$ cat config.mk
export PLATFORM = asap7
export DESIGN_NAME = vram_scanout_flat
export DESIGN_NICKNAME = d
export VERILOG_FILES = /design/src/rtl/vram_scanout_pkg.sv /design/src/rtl/vram_scanout_if.sv /design/src/rtl/vram_scanout_scan_counter.sv /design/src/rtl/vram_scanout.sv /design/src/flat_wrapper.sv
export SDC_FILE = /design/constraint.sdc
export NUM_CORES = 1
export LEC_CHECK = 0
export BUFFER_PORTS_ARGS = -buffer_cell BUFx2_ASAP7_75t_R
export CORE_MARGIN = 0.5
export CORE_UTILIZATION = 35
export CORNER = TC
export CTS_CLUSTER_DIAMETER = 10
export DETAILED_ROUTE_END_ITERATION = 8
export RECOVER_POWER = 25
export SETUP_SLACK_MARGIN = 30.0
export SKIP_CTS_REPAIR_TIMING = 1
export SLEW_MARGIN = 40
export SYNTH_ARGS = -nofsm -noshare
export SYNTH_HDL_FRONTEND = slang
export SYNTH_HIERARCHICAL = 1
export SYNTH_MINIMUM_KEEP_SIZE = 0
export SYNTH_SLANG_ARGS = --single-unit
$ cat constraint.sdc
# times in ps, capacitances in fF
create_clock -name clock -period 395 [get_ports clock]
set_clock_uncertainty 10 [all_clocks]
set_input_delay 39.5 -clock clock [delete_from_list [all_inputs] [get_ports clock]]
set_output_delay 39.5 -clock clock [all_outputs]
set_load 5 [all_outputs]
$ cat src/rtl/vram_scanout_pkg.sv
// Shared constants and types for the VRAM scan-out block.
// Holds the default raster timing, the VRAM geometry, the pixels-per-word
// constant and the word-address helper used by the fetch scheduler.
package vram_scanout_pkg;

  // VRAM geometry, shared with the VRAM itself
  localparam int ADDR_W          = 10;
  localparam int WORD_W          = 16;
  localparam int VRAM_BASE       = 0;
  localparam int VRAM_WORDS      = 1024;
  localparam int PIXELS_PER_WORD = 16;

  // Default 128x128 raster timing (pixels / lines)
  localparam int H_ACTIVE_DEF = 128;
  localparam int H_FP_DEF     = 8;
  localparam int H_SYNC_DEF   = 16;
  localparam int H_BP_DEF     = 8;
  localparam int V_ACTIVE_DEF = 128;
  localparam int V_FP_DEF     = 2;
  localparam int V_SYNC_DEF   = 4;
  localparam int V_BP_DEF     = 10;

  // Registered video control bits that travel together down the pipeline
  typedef struct packed {
    logic blank;
    logic hsyncN;
    logic vsyncN;
  } videoCtrl_t;

  localparam videoCtrl_t VIDEO_IDLE = '{blank: 1'b1, hsyncN: 1'b1, vsyncN: 1'b1};

  // Word address of column group 'group' on raster line 'line'
  function automatic logic [ADDR_W-1:0] wordAddr(input logic [ADDR_W-1:0] line,
                                                 input logic [ADDR_W-1:0] group,
                                                 input int wordsPerLine);
    return line * ADDR_W'(wordsPerLine) + group;
  endfunction

endpackage

$ cat src/rtl/vram_scanout_if.sv
// Scan read port between the VRAM and the scan-out engine.
// The scan-out engine is the master: it issues a one-cycle read strobe with
// a word address and expects the data on the following cycle.
interface vram_scanout_if;
  import vram_scanout_pkg::*;

  logic              vram_rd_en;
  logic [ADDR_W-1:0] vram_addr;
  logic [WORD_W-1:0] vram_data;

  modport master (output vram_rd_en, output vram_addr, input vram_data);
  modport slave  (input vram_rd_en, input vram_addr, output vram_data);

endinterface

$ cat src/rtl/vram_scanout_scan_counter.sv
// Module scan_counter: mod-N counter with enable, synchronous clear and a
// terminal-count pulse. Used for both the pixel and the line counter.
module scan_counter #(
  parameter int N = 160,
  parameter int W = $clog2(N)
) (
  input  logic         clock,
  input  logic         reset,
  input  logic         en_i,
  input  logic         clr_i,
  output logic [W-1:0] count_o,
  output logic         tc_o
);

  localparam logic [W-1:0] LAST = W'(N - 1);

  logic [W-1:0] count_q;
  logic [W-1:0] count_d;

  // Next count: clear wins, otherwise advance and wrap at N-1
  always_comb begin
    count_d = count_q;
    if (clr_i) begin
      count_d = '0;
    end else if (en_i) begin
      count_d = (count_q == LAST) ? '0 : count_q + 1'b1;
    end
  end

  // Counter register with asynchronous active-low reset
  always_ff @(posedge clock or negedge reset) begin
    if (!reset) begin
      count_q <= '0;
    end else begin
      count_q <= count_d;
    end
  end

  assign count_o = count_q;
  assign tc_o    = en_i && !clr_i && (count_q == LAST);

endmodule

$ cat src/rtl/vram_scanout.sv
// vram_scanout: walks a monochrome raster, fetches 16-bit words from the
// VRAM scan port and serialises them MSB-first with hsync/vsync/blank.
// Optional feature macro: VRAM_SCANOUT_FRAME_PULSE_EN adds a one-clock
// frame_pulse output at the start of vertical blank.
module vram_scanout
  import vram_scanout_pkg::*;
#(
  parameter int H_ACTIVE = H_ACTIVE_DEF,
  parameter int H_FP     = H_FP_DEF,
  parameter int H_SYNC   = H_SYNC_DEF,
  parameter int H_BP     = H_BP_DEF,
  parameter int V_ACTIVE = V_ACTIVE_DEF,
  parameter int V_FP     = V_FP_DEF,
  parameter int V_SYNC   = V_SYNC_DEF,
  parameter int V_BP     = V_BP_DEF
) (
  input  logic           clock,
  input  logic           reset,
  input  logic           scan_en,
  vram_scanout_if.master vram,
  output logic           pixel,
  output logic           blank,
  output logic           hsync_n,
  output logic           vsync_n
`ifdef VRAM_SCANOUT_FRAME_PULSE_EN
  ,
  output logic           frame_pulse
`endif
);

  localparam int H_TOTAL        = H_ACTIVE + H_FP + H_SYNC + H_BP;
  localparam int V_TOTAL        = V_ACTIVE + V_FP + V_SYNC + V_BP;
  localparam int HW             = $clog2(H_TOTAL);
  localparam int VW             = $clog2(V_TOTAL);
  localparam int GROUP_SHIFT    = $clog2(PIXELS_PER_WORD);
  localparam int WORDS_PER_LINE = H_ACTIVE / PIXELS_PER_WORD;

  localparam logic [HW-1:0] H_ACTIVE_C      = HW'(H_ACTIVE);
  localparam logic [HW-1:0] H_SYNC_START_C  = HW'(H_ACTIVE + H_FP);
  localparam logic [HW-1:0] H_SYNC_END_C    = HW'(H_ACTIVE + H_FP + H_SYNC);
  localparam logic [HW-1:0] H_FIRST_FETCH_C = HW'(H_TOTAL - 2);
  localparam logic [HW-1:0] H_LATER_LIMIT_C = HW'(H_ACTIVE - PIXELS_PER_WORD);
  localparam logic [VW-1:0] V_ACTIVE_C      = VW'(V_ACTIVE);
  localparam logic [VW-1:0] V_LAST_ACTIVE_C = VW'(V_ACTIVE - 1);
  localparam logic [VW-1:0] V_SYNC_START_C  = VW'(V_ACTIVE + V_FP);
  localparam logic [VW-1:0] V_SYNC_END_C    = VW'(V_ACTIVE + V_FP + V_SYNC);
  localparam logic [VW-1:0] V_LAST_C        = VW'(V_TOTAL - 1);
  localparam logic [GROUP_SHIFT-1:0] FETCH_PHASE_C = GROUP_SHIFT'(PIXELS_PER_WORD - 2);

  logic [HW-1:0] hCount;
  logic [VW-1:0] vCount;
  logic          hWrap;
  logic          frameWrapUnused;

  logic              fetchFirst;
  logic              fetchLater;
  logic              fetch;
  logic [ADDR_W-1:0] nextLine;
  logic [ADDR_W-1:0] fetchAddr;
  logic              active;

  logic              rdEn_q, rdEn_d;
  logic [ADDR_W-1:0] addr_q, addr_d;
  logic              dataValid_q, dataValid_d;
  logic [WORD_W-1:0] shift_q, shift_d;
  videoCtrl_t        ctrl_q, ctrl_d;

  // Pixel counter runs while scanning; dropping scan_en parks it at 0
  scan_counter #(.N(H_TOTAL)) hCounter (
    .clock   (clock),
    .reset   (reset),
    .en_i    (scan_en),
    .clr_i   (!scan_en),
    .count_o (hCount),
    .tc_o    (hWrap)
  );

  // Line counter advances on each pixel-counter wrap; its own end-of-frame
  // pulse has no consumer here
  scan_counter #(.N(V_TOTAL)) vCounter (
    .clock   (clock),
    .reset   (reset),
    .en_i    (hWrap),
    .clr_i   (!scan_en),
    .count_o (vCount),
    .tc_o    (frameWrapUnused)
  );

  // Fetch scheduler: the strobe lands two clocks ahead of the first visible
  // pixel of its word. Group 0 of a line is fetched at the tail of the
  // previous line (line 0 from the last line of the frame), so right after
  // a start or restart the first group of line 0 has no data and shows 0.
  always_comb begin
    fetchFirst = (hCount == H_FIRST_FETCH_C) &&
                 ((vCount == V_LAST_C) || (vCount < V_LAST_ACTIVE_C));
    fetchLater = (vCount < V_ACTIVE_C) && (hCount < H_LATER_LIMIT_C) &&
                 (hCount[GROUP_SHIFT-1:0] == FETCH_PHASE_C);
    fetch      = fetchFirst || fetchLater;
    nextLine   = (vCount == V_LAST_C) ? '0 : ADDR_W'(vCount) + ADDR_W'(1);
    if (fetchFirst) begin
      fetchAddr = wordAddr(nextLine, '0, WORDS_PER_LINE);
    end else begin
      fetchAddr = wordAddr(ADDR_W'(vCount),
                           ADDR_W'(hCount >> GROUP_SHIFT) + ADDR_W'(1),
                           WORDS_PER_LINE);
    end
    active = (hCount < H_ACTIVE_C) && (vCount < V_ACTIVE_C);
  end

  // Next-state for the output pipeline; scan_en low returns everything to idle
  always_comb begin
    rdEn_d      = fetch;
    addr_d      = fetch ? fetchAddr : addr_q;
    dataValid_d = rdEn_q;
    shift_d     = shift_q;
    if (dataValid_q) begin
      shift_d = vram.vram_data;
    end else if (!ctrl_q.blank) begin
      shift_d = {shift_q[WORD_W-2:0], 1'b0};
    end
    ctrl_d.blank  = !active;
    ctrl_d.hsyncN = !((hCount >= H_SYNC_START_C) && (hCount < H_SYNC_END_C));
    ctrl_d.vsyncN = !((vCount >= V_SYNC_START_C) && (vCount < V_SYNC_END_C));
    if (!scan_en) begin
      rdEn_d      = 1'b0;
      addr_d      = '0;
      dataValid_d = 1'b0;
      shift_d     = '0;
      ctrl_d      = VIDEO_IDLE;
    end
  end

  // Pipeline registers; reset drops any read still in flight
  always_ff @(posedge clock or negedge reset) begin
    if (!reset) begin
      rdEn_q      <= 1'b0;
      addr_q      <= '0;
      dataValid_q <= 1'b0;
      shift_q     <= '0;
      ctrl_q      <= VIDEO_IDLE;
    end else begin
      rdEn_q      <= rdEn_d;
      addr_q      <= addr_d;
      dataValid_q <= dataValid_d;
      shift_q     <= shift_d;
      ctrl_q      <= ctrl_d;
    end
  end

  assign vram.vram_rd_en = rdEn_q;
  assign vram.vram_addr  = ADDR_W'(VRAM_BASE) + addr_q;
  assign pixel           = shift_q[WORD_W-1] & ~ctrl_q.blank;
  assign blank           = ctrl_q.blank;
  assign hsync_n         = ctrl_q.hsyncN;
  assign vsync_n         = ctrl_q.vsyncN;

`ifdef VRAM_SCANOUT_FRAME_PULSE_EN
  logic framePulse_q, framePulse_d;

  // Start-of-vertical-blank marker, aligned with the other video outputs
  always_comb begin
    framePulse_d = scan_en && (hCount == '0) && (vCount == V_ACTIVE_C);
  end

  // Frame pulse register
  always_ff @(posedge clock or negedge reset) begin
    if (!reset) begin
      framePulse_q <= 1'b0;
    end else begin
      framePulse_q <= framePulse_d;
    end
  end

  assign frame_pulse = framePulse_q;
`endif

endmodule

$ cat src/flat_wrapper.sv
// flat-port wrapper written by rule: the top's interface ports become plain ports
module vram_scanout_flat import vram_scanout_pkg::*;
#(
  parameter int H_ACTIVE = H_ACTIVE_DEF,
  parameter int H_FP     = H_FP_DEF,
  parameter int H_SYNC   = H_SYNC_DEF,
  parameter int H_BP     = H_BP_DEF,
  parameter int V_ACTIVE = V_ACTIVE_DEF,
  parameter int V_FP     = V_FP_DEF,
  parameter int V_SYNC   = V_SYNC_DEF,
  parameter int V_BP     = V_BP_DEF
)
  (clock, reset, scan_en, pixel, blank, hsync_n, vsync_n, vram_vram_rd_en, vram_vram_addr, vram_vram_data);
  vram_scanout_if vram_i ();
  input  logic clock;
  input  logic reset;
  input  logic scan_en;
  output logic pixel;
  output logic blank;
  output logic hsync_n;
  output logic vsync_n;
  output wire logic [$bits(vram_i.vram_rd_en)-1:0] vram_vram_rd_en;
  output wire logic [$bits(vram_i.vram_addr)-1:0] vram_vram_addr;
  input wire logic [$bits(vram_i.vram_data)-1:0] vram_vram_data;
  assign vram_vram_rd_en = vram_i.vram_rd_en;
  assign vram_vram_addr = vram_i.vram_addr;
  assign vram_i.vram_data = vram_vram_data;
  vram_scanout #(.H_ACTIVE(H_ACTIVE), .H_FP(H_FP), .H_SYNC(H_SYNC), .H_BP(H_BP), .V_ACTIVE(V_ACTIVE), .V_FP(V_FP), .V_SYNC(V_SYNC), .V_BP(V_BP)) u_core (.clock(clock), .reset(reset), .scan_en(scan_en), .vram(vram_i), .pixel(pixel), .blank(blank), .hsync_n(hsync_n), .vsync_n(vsync_n));
endmodule
==> results of run 1 <==
## registers in the layout, indices dropped and copies added (netlist names)
signal	count
u_core/addr_q	10
u_core/blank	1
u_core/dataValid_q	1
u_core/hCounter/count_o	8
u_core/hsync_n	1
u_core/shift_q	16
u_core/vCounter/count_o	8
u_core/vram.vram_rd_en	1
u_core/vsync_n	1
## per-layer routing
layer | global-route usage (%) | vias to the layer above | share of wire, %
M1 | - | 1092 | -
M2 | 15.0 | 1568 | 40
M5 | 1.66 | 0 | 2.0
M4 | 1.90 | 23 | 6.2
M7 | 0 | - | 0
M6 | 0 | 0 | 0
M3 | 14.3 | 103 | 52
## worst register-to-register path, delay by kind of cell, from the launching register on
kind	cells	stage delay [ps]
DFF	1	84
buffers and inverters	1	14
and+or+nand+nor	6	233
## cell type report
type	count	area share [%]
clock inverters	1	0.181
flip-flops and latches	47	37.0
tie cells	47	4.26
well taps	78	4.72
repair buffers	41	6.35
inverters	53	4.96
clock buffers	7	1.63
multi-input cells	183	40.9
## cells in the final DEF, fill, tap and decap left out, types with 6 or more instances in the layout
cell type    count
OR3x1           13
INVx1           48
TIEHIx1         47
AO21x1          23
BUFx2           37
OR4x1            6
OA21x2           6
XNOR2x2          9
AND2x2          25
NAND2x1         24
OA211x2         23
DFFASRHQNx1     47
AND3x1          11
## report_power, final
part           internal [uW]  switching, uW  total [uW]
clock                   37.3           44.9        82.2
sequential              88.1           2.60        90.7
combinational           15.1           17.5        32.7
## metrics by stage
| step | area [um2] | total power, uW |
|---|---|---|
| after global placement | 46.9 | 126 |
| final | 48.2 | 206 |
| after global routing | 48.2 | 215 |
| after floorplan | 42.6 | 117 |
| after CTS | 47.8 | 207 |
| after detailed placement | 46.9 | 126 |
## path summary, 6_finish.rpt
| path | from | to | cells after the start |
|---|---|---|---|
| worst min-delay path | vram_vram_data[5] | u_core/shift_q[5]$_DFFE_PN0P_ | 3 |
| worst min register to register | u_core/vram.vram_rd_en$_DFF_PN0_ | u_core/dataValid_q$_DFF_PN0_ | 2 |
| worst max-delay path | u_core/hCounter/count_o[0]$_DFFE_PN0P_ | u_core/vCounter/count_o[7]$_DFFE_PN0P_ | 7 |
| worst max register to register | u_core/hCounter/count_o[0]$_DFFE_PN0P_ | u_core/vCounter/count_o[7]$_DFFE_PN0P_ | 7 |
| min in group asynchronous | reset | u_core/shift_q[7]$_DFFE_PN0P_ | 2 |
| max in group asynchronous | reset | u_core/vCounter/count_o[2]$_DFFE_PN0P_ | 3 |
==> metrics.txt, run 1 <==
status complete, no violations; Initial Utilization a little over a third; share of cells above drive strength 1 35.9%; vias 2786; vias in the first global route 2702; clock sinks 47; Placed Cells incl. Taps 446; CP Capture Type flip-flop; Clock transition at path regs between 20 and 30 ps; Mean Syn Cell Area between 0.1 and 0.15 um2; fin worst setup slack between 30 and 40 ps; Site Rows 39; Die X 11.8 um; # H-tree levels 2; CP max stage delay approximately 84 ps; # setup viols final 0; Final Hold Vio Count 0; highest ir drop seen on vdd 0.00188 V; clk root buf BUFx4; RSZ-0062 raised after global routing no; Synth Instances 296; Final Util between 40% and 50%; die area 139 um2; Worst Hold Class in -> reg; r2r setup slk between 30 and 40 ps; total track usage roughly 6.7%; multi-input gate area in the final layout 19.7 um2; DRT Pass-1 Iters 2; ANT cells 0; # fillers 584; Bufs and invs on worst path 1; Port-buffer cells 33; die height 11.8 um; pre-CTS setup slack a little over 30 ps; Final #Nets 398; Routed WL 710 um; PD cells 4270 mW/mm2; largest net degree at the start of global routing 35; TNS Setup 0 ps; post-route clock period utilization 90.3%; worst hold slack 3.27 ps; Max Cap Violations 0; worst-path maximum fanout 5; M2 wire length 284 um; DRT iter0 DRCs 57; min Tclk post-route 357 ps; first-pass GRT wire length 1190 um; CTS Buf Count 5; WL per Instance 1.55 um; yosys warns 35; leakage power 0.0362 uW; Non-Filler Instances approximately 460; Detailed Place HPWL around 530 um; area growth from synthesis to layout 18.5%; core area around 110 um2; Worst-Skew Late Latency slightly below 60 ps; crit path cell chain NOR2x2 > AND5x1 > AND5x2 > INVx2 > OR4x2 > NAND2x1 > AND4x2; length of routed M4 wiring 44 um; Routed Antenna Nets 0; Critical Path Start Type flip-flop; Post-Syn Area 40.7 um2; CP required 427 ps; Slew Limit Fails 0; DR WL M3 366 um; Worst Max-Slew Pin Slew 152 ps; # IOs 34; Overflow after GRT 0; GP Congestion 0.503; TritonCTS clock tree built; DRC errors left 0; Setup CP Type reg -> reg; clk buf depth 2; sequential cell area 17.8 um2; vias per std cell 6.10; delay-heaviest family, CP simple AND/OR/NAND/NOR gates; slowest stage cell, crit path DFFASRHQNx1; Worst EP arrival 388 ps; Slew Limit Headroom 52.5%; Fmax around 2.8 GHz
Note: power is estimated with default switching activity, not from simulation.
==> run 2, diff against run 1 <==
- ABC_AREA: unset -> 1
- SKIP_CTS_REPAIR_TIMING: 1 -> unset
==> run 2 against run 1 <==
- area after synthesis increased by 15%
- setup slack improved by 11 ps
- non-clock buffer count increased by 21
- via count increased by 7.9%
- cell area increased by 15%
- die area increased by 14%
- critical path depth increased by 2
- critical endpoint is now u_core/addr_q[9]$_DFFE_PN0P_
- largest cell class unchanged
- largest power group unchanged
==> metrics.txt, run 2 <==
Worst Hold Class in -> reg; PD cells 3700 mW/mm2; largest registers u_core/shift_q (16), u_core/addr_q (10); final instance area 55.3 um2; leakage power 0.0393 uW; Setup CP Type reg -> reg; clock sinks between 40 and 50; # H-tree levels 2; Worst EP arrival 389 ps; combinational share of power roughly 16%; Critical Path Start Type flip-flop; Pint 131 uW; multi-input gate area in the final layout ~25 um2; Synth Instances 329; worst-path maximum fanout 11; highest ir drop seen on vdd roughly 0.0016 V; WL per Instance 1.48 um; slowest stage cell, crit path DFFASRHQNx1; part of the power in the clock network 38.1%; CTS Buf Count 5; Mean Syn Cell Area 0.142 um2; largest net degree at the start of global routing 37; Setup Buffers After CTS 0; Most flops, register u_core/shift_q; # fillers 671; # IOs 34; post-route clock period utilization between 80 and 90%; Clock transition at path regs 29 ps; Placement Cell Area 52.8 um2; total track usage 6.26%; Port-buffer cells 33; Overflow after GRT 0; Post-Syn Area roughly 47 um2; most frequent cells in the layout BUFx2 (55), DFFASRHQNx1 (47), TIEHIx1 (47), INVx1 (39), NAND2x1 (38); GP Congestion 0.517; R2R Path Start u_core/vCounter/count_o[4]$_DFFE_PN0P_; core area around 130 um2; delay-heaviest family, CP buffers and inverters; most used routing layer M2; Worst-Skew Late Latency roughly 59 ps; Slew Limit Fails 0; Net Sw Frac 36.1%; first-pass GRT wire length ~1300 um; Critical Path Source u_core/vCounter/count_o[4]$_DFFE_PN0P_; Detailed Place HPWL 588 um; Routed WL approximately 760 um; Die X 12.6 um; # setup viols final 0; yosys warns 35; clk root buf BUFx4; P_sw 74.1 uW; CP max stage delay 87 ps; GRT M4 Usage 1.74%; share of cells above drive strength 1 32.3%; sequential cell area 17.8 um2; DRT iter0 DRCs 89; status complete, no violations; Routed Antenna Nets 0; vias ~3000; clk buf depth 2; DRC errors left 0; Final #Nets 450; ANT cells 0; Fmax just under 3 GHz; beginning of the worst hold path vram_vram_data[10]; vias per std cell 5.83; M3 usage around 13%; vias in the first global route 2930; RSZ-0062 raised after global routing no; max reg flops 16; Initial Utilization 35.9%; GR Layer Usage M2 between 10% and 20%; crit path cell chain INVx1 > NOR2x2 > NAND2x2 > NOR2x1 > OAI21x1 > AOI21x1 > BUFx3 > NAND2x2 > OAI21x1; Max Cap Violations 0; Final Hold Vio Count 0; min Tclk post-route 346 ps; Slew Limit Headroom between 70% and 80%; commonest non-fill, non-tap cell in the layout BUFx2; Sequential Power Share 45.8%; Bufs and invs on worst path 2; die area roughly 160 um2; CP Capture Type flip-flop; area growth from synthesis to layout 18.2%; Site Rows 42; Worst Max-Slew Pin Slew 95.3 ps; TNS Setup 0 ps; TritonCTS clock tree built; die height roughly 13 um; DRT Pass-1 Iters 3; CP required roughly 440 ps
## run 2: final timing paths
check                                                          to  slack, ps  depth (start not counted)
max                                  u_core/addr_q[9]$_DFFE_PN0P_         49                          9
min                                u_core/shift_q[10]$_DFFE_PN0P_          6                          4
max reg2reg                          u_core/addr_q[9]$_DFFE_PN0P_         49                          9
min reg2reg                          u_core/addr_q[2]$_DFFE_PN0P_         45                          1
max in group asynchronous                  u_core/blank$_DFF_PN1_        242                          6
min in group asynchronous  u_core/vCounter/count_o[3]$_DFFE_PN0P_          7                          4
## run 2: power groups by stage
stage / registers [uW] / logic (uW) / clock network, uW
after global placement: 96.7 / 28.8 / 0
final: 93.8 / 33.1 / 78.0
after CTS: 93.8 / 31.9 / 80.2
after detailed placement: 96.7 / 29.1 / 0
after floorplan: 96.6 / 21.2 / 0
after global routing: 94.0 / 35.3 / 84.7
## run 2: metal layers
layer | wire length, um | vias up | part of all wire [%]
M7 | 0 | - | 0
M5 | 17 | 0 | 2.2
M1 | - | 1202 | -
M2 | 315 | 1677 | 41
M3 | 383 | 101 | 50
M6 | 0 | 0 | 0
M4 | 44 | 25 | 5.8
## run 2: timing repair
| action | CTS | global route |
|---|---|---|
| hold endpoints to repair | 22 | 6 |
| resized for setup | 0 | 0 |
| hold buffers | 17 | 3 |
## run 2: metrics by stage
step                      worst slack [ps]  util (%)  hold WS [ps]  power (uW)  instances
final                                 49.0      42.4          5.54         205        515
after global placement                61.6      40.5          46.8         126        485
after floorplan                       85.5         -          2.83         118        373
after detailed placement              54.0      40.5          47.3         126        485
after CTS                             48.7      42.0         0.703         206        510
after global routing                  37.2      42.4          1.91         214        515
## run 2: cell type report
type,instances,area share [%]
multi-input combinational,215,44.9
sequential,47,32.2
timing repair buffer,62,8.61
inverter,52,4.69
tap,84,4.43
tie,47,3.71
clock buffer,5,0.922
clock inverter,3,0.527
## run 2: tightest hold or removal path, stage by stage
cell	delay [ps]
BUFx2	15
BUFx2	17
NAND2x1	11
AOI22x1	10
